--- config.mk ---
export PLATFORM = ihp-sg13g2
export DESIGN_NAME = cache_arbiter
export DESIGN_NICKNAME = d
export VERILOG_FILES = /design/src/rtl/cache_arbiter.sv
export SDC_FILE = /design/constraint.sdc
export NUM_CORES = 1
export LEC_CHECK = 0
export ABC_AREA = 1
export BUFFER_PORTS_ARGS = -buffer_cell sg13g2_buf_2
export CORE_AREA = 22 22 453 456
export DETAILED_ROUTE_END_ITERATION = 8
export DIE_AREA = 0 0 475 478
export PLACE_DENSITY_LB_ADDON = 0.3
export SLEW_MARGIN = 5
export SYNTH_ARGS = -nofsm -noshare
export SYNTH_HDL_FRONTEND = slang
export SYNTH_SLANG_ARGS = --single-unit
--- constraint.sdc ---
create_clock -name clk -period 0.9 [get_ports clk]
set_input_delay 0.09 -clock clk [delete_from_list [all_inputs] [get_ports clk]]
set_output_delay 0.09 -clock clk [all_outputs]
set_load 0.01 [all_outputs]
--- src/rtl/cache_arbiter.sv ---
// cache_arbiter: shares one 256-bit line-level memory port between the
// I-cache miss path and the D-cache miss/writeback path.
//
// Ports:
//   clk, rst            clock and synchronous active-high reset
//   i_read/i_address    I-cache line read request (held until i_resp)
//   i_rdata/i_resp      line data / one-cycle completion to I-cache
//   d_read/d_write      D-cache line read / writeback request (held until d_resp)
//   d_address/d_wdata   D-cache line address / writeback data
//   d_rdata/d_resp      line data / one-cycle completion to D-cache
//   mem_read/mem_write  registered command to next level
//   mem_address/wdata   winner's address / data, latched on grant
//   mem_rdata/mem_resp  line data / completion from next level
//
// Build option: define ARB_ROUND_ROBIN_EN to alternate grants when both
// sides request in the same IDLE cycle; otherwise D always wins.
module cache_arbiter (
  input  logic         clk,
  input  logic         rst,
  input  logic         i_read,
  input  logic [31:0]  i_address,
  output logic [255:0] i_rdata,
  output logic         i_resp,
  input  logic         d_read,
  input  logic         d_write,
  input  logic [31:0]  d_address,
  input  logic [255:0] d_wdata,
  output logic [255:0] d_rdata,
  output logic         d_resp,
  output logic         mem_read,
  output logic         mem_write,
  output logic [31:0]  mem_address,
  output logic [255:0] mem_wdata,
  input  logic [255:0] mem_rdata,
  input  logic         mem_resp
);

  typedef enum logic [1:0] {IDLE, SERVE_I, SERVE_D, RELEASE} state_t;

  state_t state;
  logic   last_grant;  // 0 = I, 1 = D
  logic   d_req;
  logic   grant_d;

  assign d_req = d_read | d_write;

`ifdef ARB_ROUND_ROBIN_EN
  // On contention, hand the port to whoever did not get it last time.
  assign grant_d = d_req & (~i_read | ~last_grant);
`else
  assign grant_d = d_req;
`endif

  always_ff @(posedge clk) begin
    if (rst) begin
      state       <= IDLE;
      mem_read    <= 1'b0;
      mem_write   <= 1'b0;
      mem_address <= '0;
      mem_wdata   <= '0;
      last_grant  <= 1'b0;
    end else begin
      case (state)
        IDLE: begin
          if (grant_d) begin
            // read+write together is resolved as a writeback
            state       <= SERVE_D;
            mem_write   <= d_write;
            mem_read    <= ~d_write;
            mem_address <= d_address;
            mem_wdata   <= d_wdata;
            last_grant  <= 1'b1;
          end else if (i_read) begin
            state       <= SERVE_I;
            mem_read    <= 1'b1;
            mem_write   <= 1'b0;
            mem_address <= i_address;
            mem_wdata   <= '0;
            last_grant  <= 1'b0;
          end
        end
        SERVE_I, SERVE_D: begin
          if (mem_resp) begin
            mem_read  <= 1'b0;
            mem_write <= 1'b0;
            state     <= RELEASE;
          end
        end
        RELEASE: state <= IDLE;
        default: state <= IDLE;
      endcase
    end
  end

  // Completion is passed through combinationally, gated to the granted side;
  // mem_resp outside a SERVE state produces nothing.
  assign i_resp  = (state == SERVE_I) & mem_resp;
  assign d_resp  = (state == SERVE_D) & mem_resp;
  assign i_rdata = mem_rdata;
  assign d_rdata = mem_rdata;

`ifndef SYNTHESIS
  always_ff @(posedge clk) begin
    if (!rst && state == IDLE)
      assert (!(d_read && d_write))
        else $error("cache_arbiter: d_read and d_write both high, treated as write");
  end
`endif

endmodule
==> results of run 1 <==
[how the worst max path moves through the flow]
| stage | startpoint | end | slack [ns] |
|---|---|---|---|
| after CTS | state[0]$_SDFFE_PP0P_ | mem_wdata[42]$_SDFFE_PP0P_ | -0.22 |
| after floorplan | state[1]$_SDFFE_PP0P_ | mem_wdata[182]$_SDFFE_PP0P_ | 0.004 |
| final | state[1]$_SDFFE_PP0P_ | mem_wdata[216]$_SDFFE_PP0P_ | -0.13 |
| after detailed placement | d_write | mem_wdata[94]$_SDFFE_PP0P_ | -0.30 |
| after global routing | state[1]$_SDFFE_PP0P_ | mem_wdata[17]$_SDFFE_PP0P_ | -0.29 |
| after global placement | state[1]$_SDFFE_PP0P_ | mem_wdata[72]$_SDFFE_PP0P_ | -0.26 |
[timing repair]
action / 4_1_cts / 5_1_grt
setup buffers: 18 / 7
pin swaps: 41 / 36
setup endpoints to repair: 293 / 296
hold buffers: 271 / 0
resized for setup: 82 / 37
hold endpoints to repair: 268 / 0
[cells by family (layout without fill, tap and decap cells)]
group	Yosys count	count (layout)
compound gates	324	324
buf+inv	624	1180
flops	292	292
other cells	1	292
simple gates	373	373
[metal layers]
metal	wire (um)	GRT usage, %
Metal5	5200	1.07
Metal4	2210	0.354
Metal3	65600	13.3
Metal2	55900	13.7
[where the power goes]
group	switching (mW)	internal (mW)	total, mW
clock network	4.48	7.93	12.4
registers	1.05	21.1	22.1
logic	7.69	8.68	16.4
total	13.2	37.7	50.9
[cells in the final DEF, fill, tap and decap left out, drive strengths merged]
| cell type | synthesis | routed |
|---|---|---|
| a22oi | 256 | 256 |
| dlygate4sd3 | 0 | 271 |
| tiehi | 1 | 292 |
| buf | 617 | 901 |
| a21oi | 68 | 68 |
| nand3 | 4 | 4 |
| or2 | 1 | 1 |
| nand2 | 75 | 75 |
| inv | 7 | 8 |
| nor3 | 2 | 2 |
| nor2 | 291 | 291 |
| dfrbpq | 292 | 292 |
[tightest hold or removal path, delay by kind of cell]
kind | cells | cell delay [ns]
AO/OA/AOI/OAI | 2 | 0.09
AND/OR/NAND/NOR | 2 | 0.07
buffers and inverters | 1 | 0.06
[sequential cells by signal, indices dropped and copies added (netlist names)]
signal / flops
state: 2
mem_wdata: 256
mem_write: 1
mem_address: 32
mem_read: 1
[through the flow]
stage / worst slack (ns) / std cells
2_1_floorplan: 0.00409 / 1905
3_3_place_gp: -0.259 / 2116
3_5_place_dp: -0.299 / 2117
4_1_cts: -0.216 / 2454
5_1_grt: -0.289 / 2461
6_report: -0.133 / 2461
[cell type report]
| cell class | count | area share (%) |
|---|---|---|
| clock buffer | 49 | 5.68 |
| clock inverter | 1 | 0.0278 |
| inverter | 7 | 0.116 |
| multi-input combinational | 697 | 16.1 |
| sequential | 292 | 36.6 |
| tie | 292 | 5.42 |
| timing repair buffer | 1123 | 36.0 |
==> impl_metrics.py, run 1 <==
metrics = {
    "setup_path": {
        "reg2reg_from": "state[1]$_SDFFE_PP0P_",
        "rrSetupSlack_ns": -0.13,
        "cp-start-kind": "flop",
        "crit_type": "flop to flop",
        "slowest_delay_ns": 0.18,
        "ff2ff_path_depth": 9,
        "reg2reg_to": "mem_wdata[216]$_SDFFE_PP0P_",
        "cpLargestDelayFamily": "buffers and inverters",
        "end_kind": "flop",
        "crit_slowest_cell": "dfrbpq_2",
        "path_cells": "nor2_2 -> inv_2 -> nor2_2 -> buf_8 -> buf_8 -> buf_16 -> buf_4 -> a22oi_1 -> nor2_1",
        "cp_num_buf_inv": 5,
        "cp.depth": 9,
        "cp_data_arrival_time_ns": 1.20,
        "cp.required_ns": 1.07,
        "cp_max_fo": 7,
    },
    "floorplanning": {
        "core_um2": 186000,
        "dieArea_um2": 227000,
        "boundaryPins": 1386,
        "nWellTaps": 0,
        "initial_utilization_pct": 14.3,
        "die_h_um": 478,
        "num_rows": 114,
        "dieWidth_um": 475,
    },
    "job": {
        "maxCapViolations": 0,
    },
    "synthesis": {
        "synthesis.area_um2": 26600,
        "synthTopCellsByArea": "dfrbpq_1 54%, buf_1 15%, a22oi_1 10%, nor2_1 7.9%, buf_16 3.9%",
        "muxShareOfSynthArea_pct": 0,
        "yosysMostFrequentCell": "buf_1",
        "ys_seq_area_share_pct": 53.9,
        "synth.distinct_cells": 19,
        "synth.avg_cell_area_um2": 16.5,
        "yosys_warnings": 1,
        "synth_comb_area_leader": "buffers and inverters",
        "netlist.area_leader.share_pct": 53.9,
        "synth_cells": 1614,
        "ys_ff_latch": 292,
        "synth_compound_area_share_pct": 13.0,
        "synth_simple_gate_area_share_pct": 10.3,
        "synthFlopType": "dfrbpq_1",
        "synth_common_cells": "546 x buf_1, 292 x dfrbpq_1, 288 x nor2_1",
        "yosysTopAreaCell": "dfrbpq_1",
        "synth-xor-area-share_pct": 0,
    },
    "grt": {
        "grt_max_degree": 9,
        "grt_pass1_vias": 15400,
        "grt_overflow": 0,
        "grt_first_pass_wirelength_um": 165000,
        "antenna_found_initial": 2,
        "grt.total_usage_pct": 7.15,
    },
    "worst_hold_path": {
        "hp-class": "input port to flop",
        "hold_end": "mem_address[31]$_SDFFE_PP0P_",
        "min_from": "d_address[31]",
        "hold_depth": 5,
    },
    "timing": {
        "worstMarginPinSlew_ns": 0.175,
        "hold_viol": 0,
        "relSlewSlack_pct": 93.0,
        "rsz0062_at_grt": "true",
        "hold_ws_ns": 0.0482,
        "setup_slack_ns": -0.133,
        "tns_ns": -22.93,
        "fin_crit_sh_pct": 115,
        "skew_ns": 0.00743,
        "setup_viol": 284,
        "fmax_mhz": 968,
        "drv_fanout": 0,
        "finalMaxSlewViolations": 0,
        "post-route-min-period_ns": 1.03,
    },
    "placement": {
        "port_buffers": 617,
        "place.gp.congestion": 0.587,
        "dpl_cell_area_um2": 31200,
        "dp_hpwl_um": 112000,
    },
    "finish": {
        "utilization_pct": 21.1,
        "nNetsFinal": 3041,
        "ff_latch_area_um2": 14300,
        "drive_gt1_share_pct": 35.3,
        "n_antenna_cell": 0,
        "fin_area_um2": 39100,
        "syn_to_final_growth_pct": 47.2,
        "multi_input_area_um2": 6310,
        "nFillCells": 13200,
    },
    "drt": {
        "drtIter0Drc": 457,
        "routed_wl_um": 129000,
        "drt-pass1-iter-count": 5,
        "vias": 13500,
        "ant_nets": 0,
        "viasPerCell": 5.49,
        "wl_per_cell_um": 52.4,
        "drc": 0,
    },
    "clock_network": {
        "cts_tree": "built",
        "cts_made_buffers": 46,
        "clock-sinks": 292,
        "clock_latency_ns": 0.29,
        "clk_pin_slew_ns": 0.03,
        "clock_path_buffers": 3,
        "root_buffer": "buf_16",
        "cts-htree-levels": 3,
    },
    "power": {
        "p_leak_nw": 9430,
        "ir_drop_mv": 23.2,
        "power_mw": 50.9,
        "power_density_nw_per_um2": 1300,
    },
    "outcome": {
        "violations": "setup timing",
        "outcome": "finished with violations",
    },
}
Note: power is estimated with default switching activity, not from simulation.
==> inputs of run 2 (changes only) <==
--- a/config.mk
+++ b/config.mk
@@ -7,10 +7,12 @@
 export LEC_CHECK = 0
 export ABC_AREA = 1
 export BUFFER_PORTS_ARGS = -buffer_cell sg13g2_buf_2
-export CORE_AREA = 22 22 453 456
+export CORE_AREA = 22 22 448 451
+export CTS_BUF_LIST = sg13g2_buf_4
 export DETAILED_ROUTE_END_ITERATION = 8
-export DIE_AREA = 0 0 475 478
-export PLACE_DENSITY_LB_ADDON = 0.3
+export DIE_AREA = 0 0 470 473
+export GPL_ROUTABILITY_DRIVEN = 0
+export PLACE_DENSITY = 0.41
 export SLEW_MARGIN = 5
 export SYNTH_ARGS = -nofsm -noshare
 export SYNTH_HDL_FRONTEND = slang
==> impl_metrics.py, run 2 (synthesized netlist as in run 1, its figures left out) <==
metrics = {
    "timing": {
        "finalMaxSlewViolations": 0,
        "fin_crit_sh_pct": 134,
        "relSlewSlack_pct": 91.9,
        "setup_viol": 380,
        "hold_ws_ns": 0.137,
        "post-route-min-period_ns": 1.20,
        "fmax_mhz": 832,
        "setup_slack_ns": -0.302,
        "rsz0062_at_grt": "true",
        "drv_fanout": 1,
        "worstMarginPinSlew_ns": 0.204,
        "hold_viol": 0,
        "skew_ns": 0.0334,
    },
    "setup_path": {
        "reg2reg_to": "state[0]$_SDFFE_PP0P_",
        "path_cells": "buf_1 -> nor2_2 -> buf_2 -> nand2_2 -> buf_8 -> buf_1 -> buf_2 -> buf_8 -> nand2_2 -> nand3_1 -> a21oi_2",
        "cp_num_buf_inv": 6,
        "ff2ff_path_depth": 11,
        "cpLargestDelayFamily": "buffers and inverters",
        "slowest_delay_ns": 0.18,
        "reg2reg_from": "state[1]$_SDFFE_PP0P_",
        "cp.required_ns": 1.31,
        "cp_max_fo": 7,
        "end_kind": "flop",
        "cp-start-kind": "flop",
        "rrSetupSlack_ns": -0.30,
        "cp_data_arrival_time_ns": 1.61,
        "crit_type": "flop to flop",
        "crit_slowest_cell": "dfrbpq_1",
    },
    "finish": {
        "n_antenna_cell": 0,
        "regMostFlops": "mem_wdata",
        "largest_register_ffs": 256,
        "final_common_cell": "buf_2",
        "layout_common_cells": "443 x buf_2, 325 x dlygate4sd3_1, 292 x tiehi",
        "syn_to_final_growth_pct": 73.0,
        "nFillCells": 12500,
        "drive_gt1_share_pct": 42.7,
        "nNetsFinal": 3343,
        "utilization_pct": 25.3,
        "fin_area_um2": 45900,
        "top_regs": "mem_wdata x256, mem_address x32, state x2",
    },
    "drt": {
        "drt-pass1-iter-count": 5,
        "wl_per_cell_um": 51.2,
        "routed_wl_um": 143000,
        "vias": 14600,
        "viasPerCell": 5.21,
        "drc": 0,
        "drtIter0Drc": 698,
        "ant_nets": 0,
    },
    "floorplanning": {
        "dieWidth_um": 470,
        "num_rows": 113,
        "dieArea_um2": 222000,
        "initial_utilization_pct": 14.6,
        "core_um2": 182000,
        "nWellTaps": 0,
        "boundaryPins": 1386,
        "die_h_um": 473,
    },
    "grt": {
        "grt_pass1_vias": 16300,
        "grt_overflow": 0,
        "grt_max_degree": 17,
        "grt_first_pass_wirelength_um": 184000,
        "antenna_found_initial": 5,
        "grt.total_usage_pct": 8.21,
    },
    "placement": {
        "dp_hpwl_um": 122000,
        "pre_cts_ws_ns": -0.250,
        "port_buffers": 617,
        "dpl_cell_area_um2": 31000,
    },
    "power": {
        "p_comb_share_pct": 43.6,
        "p_leak_nw": 8940,
        "power.internal_mw": 39.6,
        "p_seq_share_pct": 42.3,
        "switching_share_pct": 26.5,
        "power_density_nw_per_um2": 1170,
        "power_mw": 53.9,
        "ir_drop_mv": 25.6,
        "netSwitchingPower_mw": 14.3,
        "clkPwrFrac_pct": 14.1,
    },
    "worst_hold_path": {
        "hold_end": "mem_wdata[118]$_SDFFE_PP0P_",
        "hold_depth": 4,
        "hp-class": "input port to flop",
        "min_from": "d_wdata[118]",
    },
    "clock_network": {
        "cts_tree": "built",
        "clock_latency_ns": 0.53,
        "clock_path_buffers": 3,
        "clock-sinks": 292,
        "clk_pin_slew_ns": 0.05,
        "cts-htree-levels": 4,
        "cts_made_buffers": 80,
        "root_buffer": "buf_4",
    },
    "job": {
        "maxCapViolations": 0,
    },
    "outcome": {
        "violations": "fanout limit, setup timing",
        "outcome": "finished with violations",
    },
}
run 2: routing by layer:
metal	GRT usage (%)	wire [um]	vias up
Metal1	-	-	7210
Metal2	16.4	64800	6971
Metal5	0.852	3870	-
Metal4	0.355	2020	78
Metal3	15.2	72700	332
run 2: area by class of cell:
type                    instances  area, um^2  share of cell area (%)
clock buffers                  81        1180                    2.56
clock inverters                39         269                   0.584
inverters                       7        43.5                  0.0948
multi-input cells             697        6490                    14.1
flip-flops and latches        292       14700                    32.0
tie cells                     292        2120                    4.61
repair buffers               1391       21200                    46.1
run 2: power by group through the flow:
stage / Sequential, mW / Clock [mW] / Combinational (mW)
floorplan: 22.4 / 0 / 8.39
global placement: 22.4 / 0 / 12.7
detailed placement: 22.4 / 0 / 12.6
CTS: 22.8 / 7.81 / 23.1
global route: 23.0 / 8.56 / 25.1
finish: 22.8 / 7.61 / 23.5
run 2: repair_timing:
| item | 4_1_cts | 5_1_grt |
|---|---|---|
| pin swaps | 74 | 44 |
| gates resized for setup | 787 | 35 |
| setup buffers | 236 | 12 |
| hold buffers | 324 | 1 |
| hold endpoints to repair | 292 | 1 |
| setup endpoints to repair | 584 | 584 |
run 2: worst max path at each step:
stage                                     start                           end  depth (start not counted)
after floorplan           state[1]$_SDFFE_PP0P_   mem_wdata[182]$_SDFFE_PP0P_                          8
after global placement                  d_write  mem_address[24]$_SDFFE_PP0P_                          9
after detailed placement                d_write  mem_address[24]$_SDFFE_PP0P_                          9
after CTS                 state[1]$_SDFFE_PP0P_                        d_resp                          4
after global routing      state[1]$_SDFFE_PP0P_                        d_resp                          4
final                     state[1]$_SDFFE_PP0P_         state[0]$_SDFFE_PP0P_                         11
run 2: worst reg2reg max path, delay by kind of cell, from the launching register on:
family                 cells  stage delay (ns)
flip-flops                 1             0.18
buffers and inverters      6             0.49
AND/OR/NAND/NOR            4             0.31
AO/OA/AOI/OAI              1             0.09
run 2: stage by stage:
step           TNS, ns  instances
5_1_grt        -147.56       2799
2_1_floorplan        0       1905
3_3_place_gp    -50.92       2112
3_5_place_dp    -48.61       2112
4_1_cts         -96.46       2787
6_report        -62.74       2799
==> inputs of run 3 (changes only) <==
--- a/config.mk
+++ b/config.mk
@@ -5,14 +5,15 @@
 export SDC_FILE = /design/constraint.sdc
 export NUM_CORES = 1
 export LEC_CHECK = 0
-export ABC_AREA = 1
+export ABC_AREA = 0
 export BUFFER_PORTS_ARGS = -buffer_cell sg13g2_buf_2
-export CORE_AREA = 22 22 448 451
+export CORE_AREA = 22 22 446 449
 export CTS_BUF_LIST = sg13g2_buf_4
 export DETAILED_ROUTE_END_ITERATION = 8
-export DIE_AREA = 0 0 470 473
+export DIE_AREA = 0 0 468 471
 export GPL_ROUTABILITY_DRIVEN = 0
 export PLACE_DENSITY = 0.41
+export SETUP_SLACK_MARGIN = 0.3
 export SLEW_MARGIN = 5
 export SYNTH_ARGS = -nofsm -noshare
 export SYNTH_HDL_FRONTEND = slang
==> impl_metrics.py, run 3 <==
metrics = {
    "finish": {
        "layout_common_cells": "418 x buf_2, 339 x dlygate4sd3_1, 314 x buf_8",
        "syn_to_final_growth_pct": 85.5,
        "fin_area_um2": 47500,
        "nFillCells": 12000,
        "ff_latch_area_um2": 14700,
        "final_common_cell": "buf_2",
        "top_regs": "mem_wdata x256, mem_address x32, state x2",
        "utilization_pct": 26.5,
        "nNetsFinal": 3363,
        "multi_input_area_um2": 6540,
        "regMostFlops": "mem_wdata",
        "n_antenna_cell": 0,
        "drive_gt1_share_pct": 43.4,
        "largest_register_ffs": 256,
    },
    "synthesis": {
        "synth.avg_cell_area_um2": 16.3,
        "ys_ff_latch": 292,
        "synth-xor-area-share_pct": 0,
        "synth_simple_gate_area_share_pct": 10.7,
        "yosysTopAreaCell": "dfrbpq_1",
        "yosys_warnings": 1,
        "synth_common_cells": "551 x buf_1, 324 x nor2_1, 292 x dfrbpq_1",
        "synthesis.area_um2": 25600,
        "ys_seq_area_share_pct": 55.9,
        "synthFlopType": "dfrbpq_1",
        "synth_cells": 1575,
        "synth_comb_area_leader": "buffers and inverters",
        "muxShareOfSynthArea_pct": 2.27,
        "netlist.area_leader.share_pct": 55.9,
        "yosysMostFrequentCell": "buf_1",
        "synth.distinct_cells": 22,
        "synth_compound_area_share_pct": 11.2,
        "synthTopCellsByArea": "dfrbpq_1 56%, buf_1 16%, a22oi_1 11%, nor2_1 9.2%, buf_8 2.3%",
    },
    "grt": {
        "gr-usage-metal4_pct": 0.157,
        "grt_util_metal3_pct": 12.9,
        "grt.total_usage_pct": 6.55,
        "grt_pass1_vias": 16100,
        "grt_max_degree": 17,
        "grtUsagemetal2_pct": 11.9,
        "top_usage_layer": "Metal3",
        "grt_overflow": 0,
        "antenna_found_initial": 0,
        "grt_first_pass_wirelength_um": 153000,
    },
    "timing": {
        "fin_crit_sh_pct": 138,
        "skew_ns": 0.0380,
        "hold_ws_ns": -0.0106,
        "setup_viol": 363,
        "setup_slack_ns": -0.346,
        "hold_viol": 1,
        "relSlewSlack_pct": 90.4,
        "rsz0062_at_grt": "true",
        "fmax_mhz": 802,
        "finalMaxSlewViolations": 0,
        "drv_fanout": 1,
        "post-route-min-period_ns": 1.25,
        "worstMarginPinSlew_ns": 0.242,
    },
    "power": {
        "netSwitchingPower_mw": 7.90,
        "clkPwrFrac_pct": 20.4,
        "ir_drop_mv": 14.2,
        "p_comb_share_pct": 26.1,
        "power_density_nw_per_um2": 772,
        "p_seq_share_pct": 53.5,
        "switching_share_pct": 21.5,
        "power.internal_mw": 28.8,
        "p_leak_nw": 8770,
    },
    "setup_path": {
        "reg2reg_from": "state[1]$_SDFFE_PP0P_",
        "crit_type": "flop to flop",
        "end_kind": "flop",
        "rrSetupSlack_ns": -0.35,
        "worstSetupStartpoint": "state[1]$_SDFFE_PP0P_",
        "cp_data_arrival_time_ns": 1.63,
        "cp-start-kind": "flop",
        "cp_max_fo": 3,
        "cp.required_ns": 1.29,
    },
    "worst_hold_path": {
        "min_from": "mem_resp",
        "hp-class": "input port to flop",
    },
    "clock_network": {
        "clk_pin_slew_ns": 0.04,
        "cts_made_buffers": 78,
        "clock-sinks": 292,
        "root_buffer": "buf_4",
        "cts-htree-levels": 4,
        "cts_tree": "built",
        "clock_path_buffers": 3,
        "clock_latency_ns": 0.55,
    },
    "placement": {
        "port_buffers": 617,
        "pre_cts_ws_ns": -0.721,
        "dp_hpwl_um": 92100,
        "dpl_cell_area_um2": 31100,
    },
    "floorplanning": {
        "core_um2": 179000,
        "dieWidth_um": 468,
        "num_rows": 112,
        "die_h_um": 471,
        "initial_utilization_pct": 14.3,
        "boundaryPins": 1386,
        "dieArea_um2": 220000,
        "nWellTaps": 0,
    },
    "drt": {
        "viasPerCell": 5.12,
        "wl_per_cell_um": 41.2,
        "drc": 0,
        "vias": 14400,
        "drt-pass1-iter-count": 5,
        "ant_nets": 0,
        "drtIter0Drc": 641,
        "routed_wl_um": 116000,
    },
    "job": {
        "maxCapViolations": 0,
    },
    "outcome": {
        "outcome": "finished with violations",
        "violations": "hold timing, fanout limit, setup timing",
    },
}
## run 3: cell count changes in the layout (fill, tap and decap cells not counted), sizes merged, moves of 3 or more
cell and delta:
dlygate4sd3 +14, nand2 -74, nand3 -3, nor2 +33, nor3 +30, buf +45, inv -4, mux2 +32
nand3b +3, o21ai +4, a21oi -64
## run 3: path summary, 6_finish.rpt
| check | to | cells after the start |
|---|---|---|
| worst min register to register | mem_address[23]$_SDFFE_PP0P_ | 2 |
| worst max register to register | state[1]$_SDFFE_PP0P_ | 13 |
| worst min-delay path | state[0]$_SDFFE_PP0P_ | 5 |
| worst max-delay path | state[1]$_SDFFE_PP0P_ | 13 |
## run 3: logic make-up (layout without fill, tap and decap cells)
group / after synthesis / after routing
buffers and inverters: 620 / 1573
AND/OR/NAND/NOR: 365 / 365
flip-flops: 292 / 292
AO/OA/AOI/OAI: 265 / 265
multiplexers: 32 / 32
other: 1 / 292
## run 3: layout make-up
class	instances	area share, %
clock buffer	81	2.47
tie	292	4.46
timing repair buffer	1450	47.7
sequential	292	31.0
multi-input combinational	662	13.8
clock inverter	37	0.500
inverter	5	0.0687
## run 3: timing repair
| item | CTS | global route |
|---|---|---|
| pin swaps | 255 | 140 |
| resized for setup | 626 | 179 |
| setup buffers | 209 | 75 |
| setup endpoints to repair | 584 | 584 |
| hold buffers | 325 | 14 |
| endpoints found under the hold margin | 291 | 17 |
## run 3: power by group through the flow
stage | registers (mW) | logic [mW] | clock network (mW)
3_3_place_gp | 19.5 | 4.95 | 0
4_1_cts | 19.5 | 8.71 | 7.64
6_report | 19.6 | 9.58 | 7.46
5_1_grt | 19.7 | 10.2 | 8.35
3_5_place_dp | 19.5 | 4.93 | 0
2_1_floorplan | 19.5 | 3.04 | 0
## run 3: per-layer routing
layer   share of wire, %  wire, um
Metal2                42     49000
Metal3                53     61200
Metal4              0.99      1150
Metal5               4.0      4630
## run 3: worst max-delay path, cell delays in order, from the launching register on
cell and delay (ns):
dfrbpq_2 0.20, buf_8 0.08, nand3b_1 0.12, buf_1 0.09
buf_1 0.07, buf_1 0.07, buf_1 0.07, buf_1 0.07
buf_1 0.06, buf_1 0.06, buf_1 0.06, buf_1 0.06
buf_1 0.07, a21oi_2 0.05
## run 3: through the flow
stage / std cells / hold slack [ns] / setup TNS (ns) / total power, mW
3_3_place_gp: 2076 / 0.180 / -118.70 / 24.4
5_1_grt: 2819 / -0.0882 / -139.76 / 38.3
4_1_cts: 2730 / -0.0946 / -95.04 / 35.9
3_5_place_dp: 2078 / 0.180 / -129.23 / 24.4
6_report: 2819 / -0.0106 / -68.30 / 36.7
2_1_floorplan: 1866 / 0.200 / -3.09 / 22.6
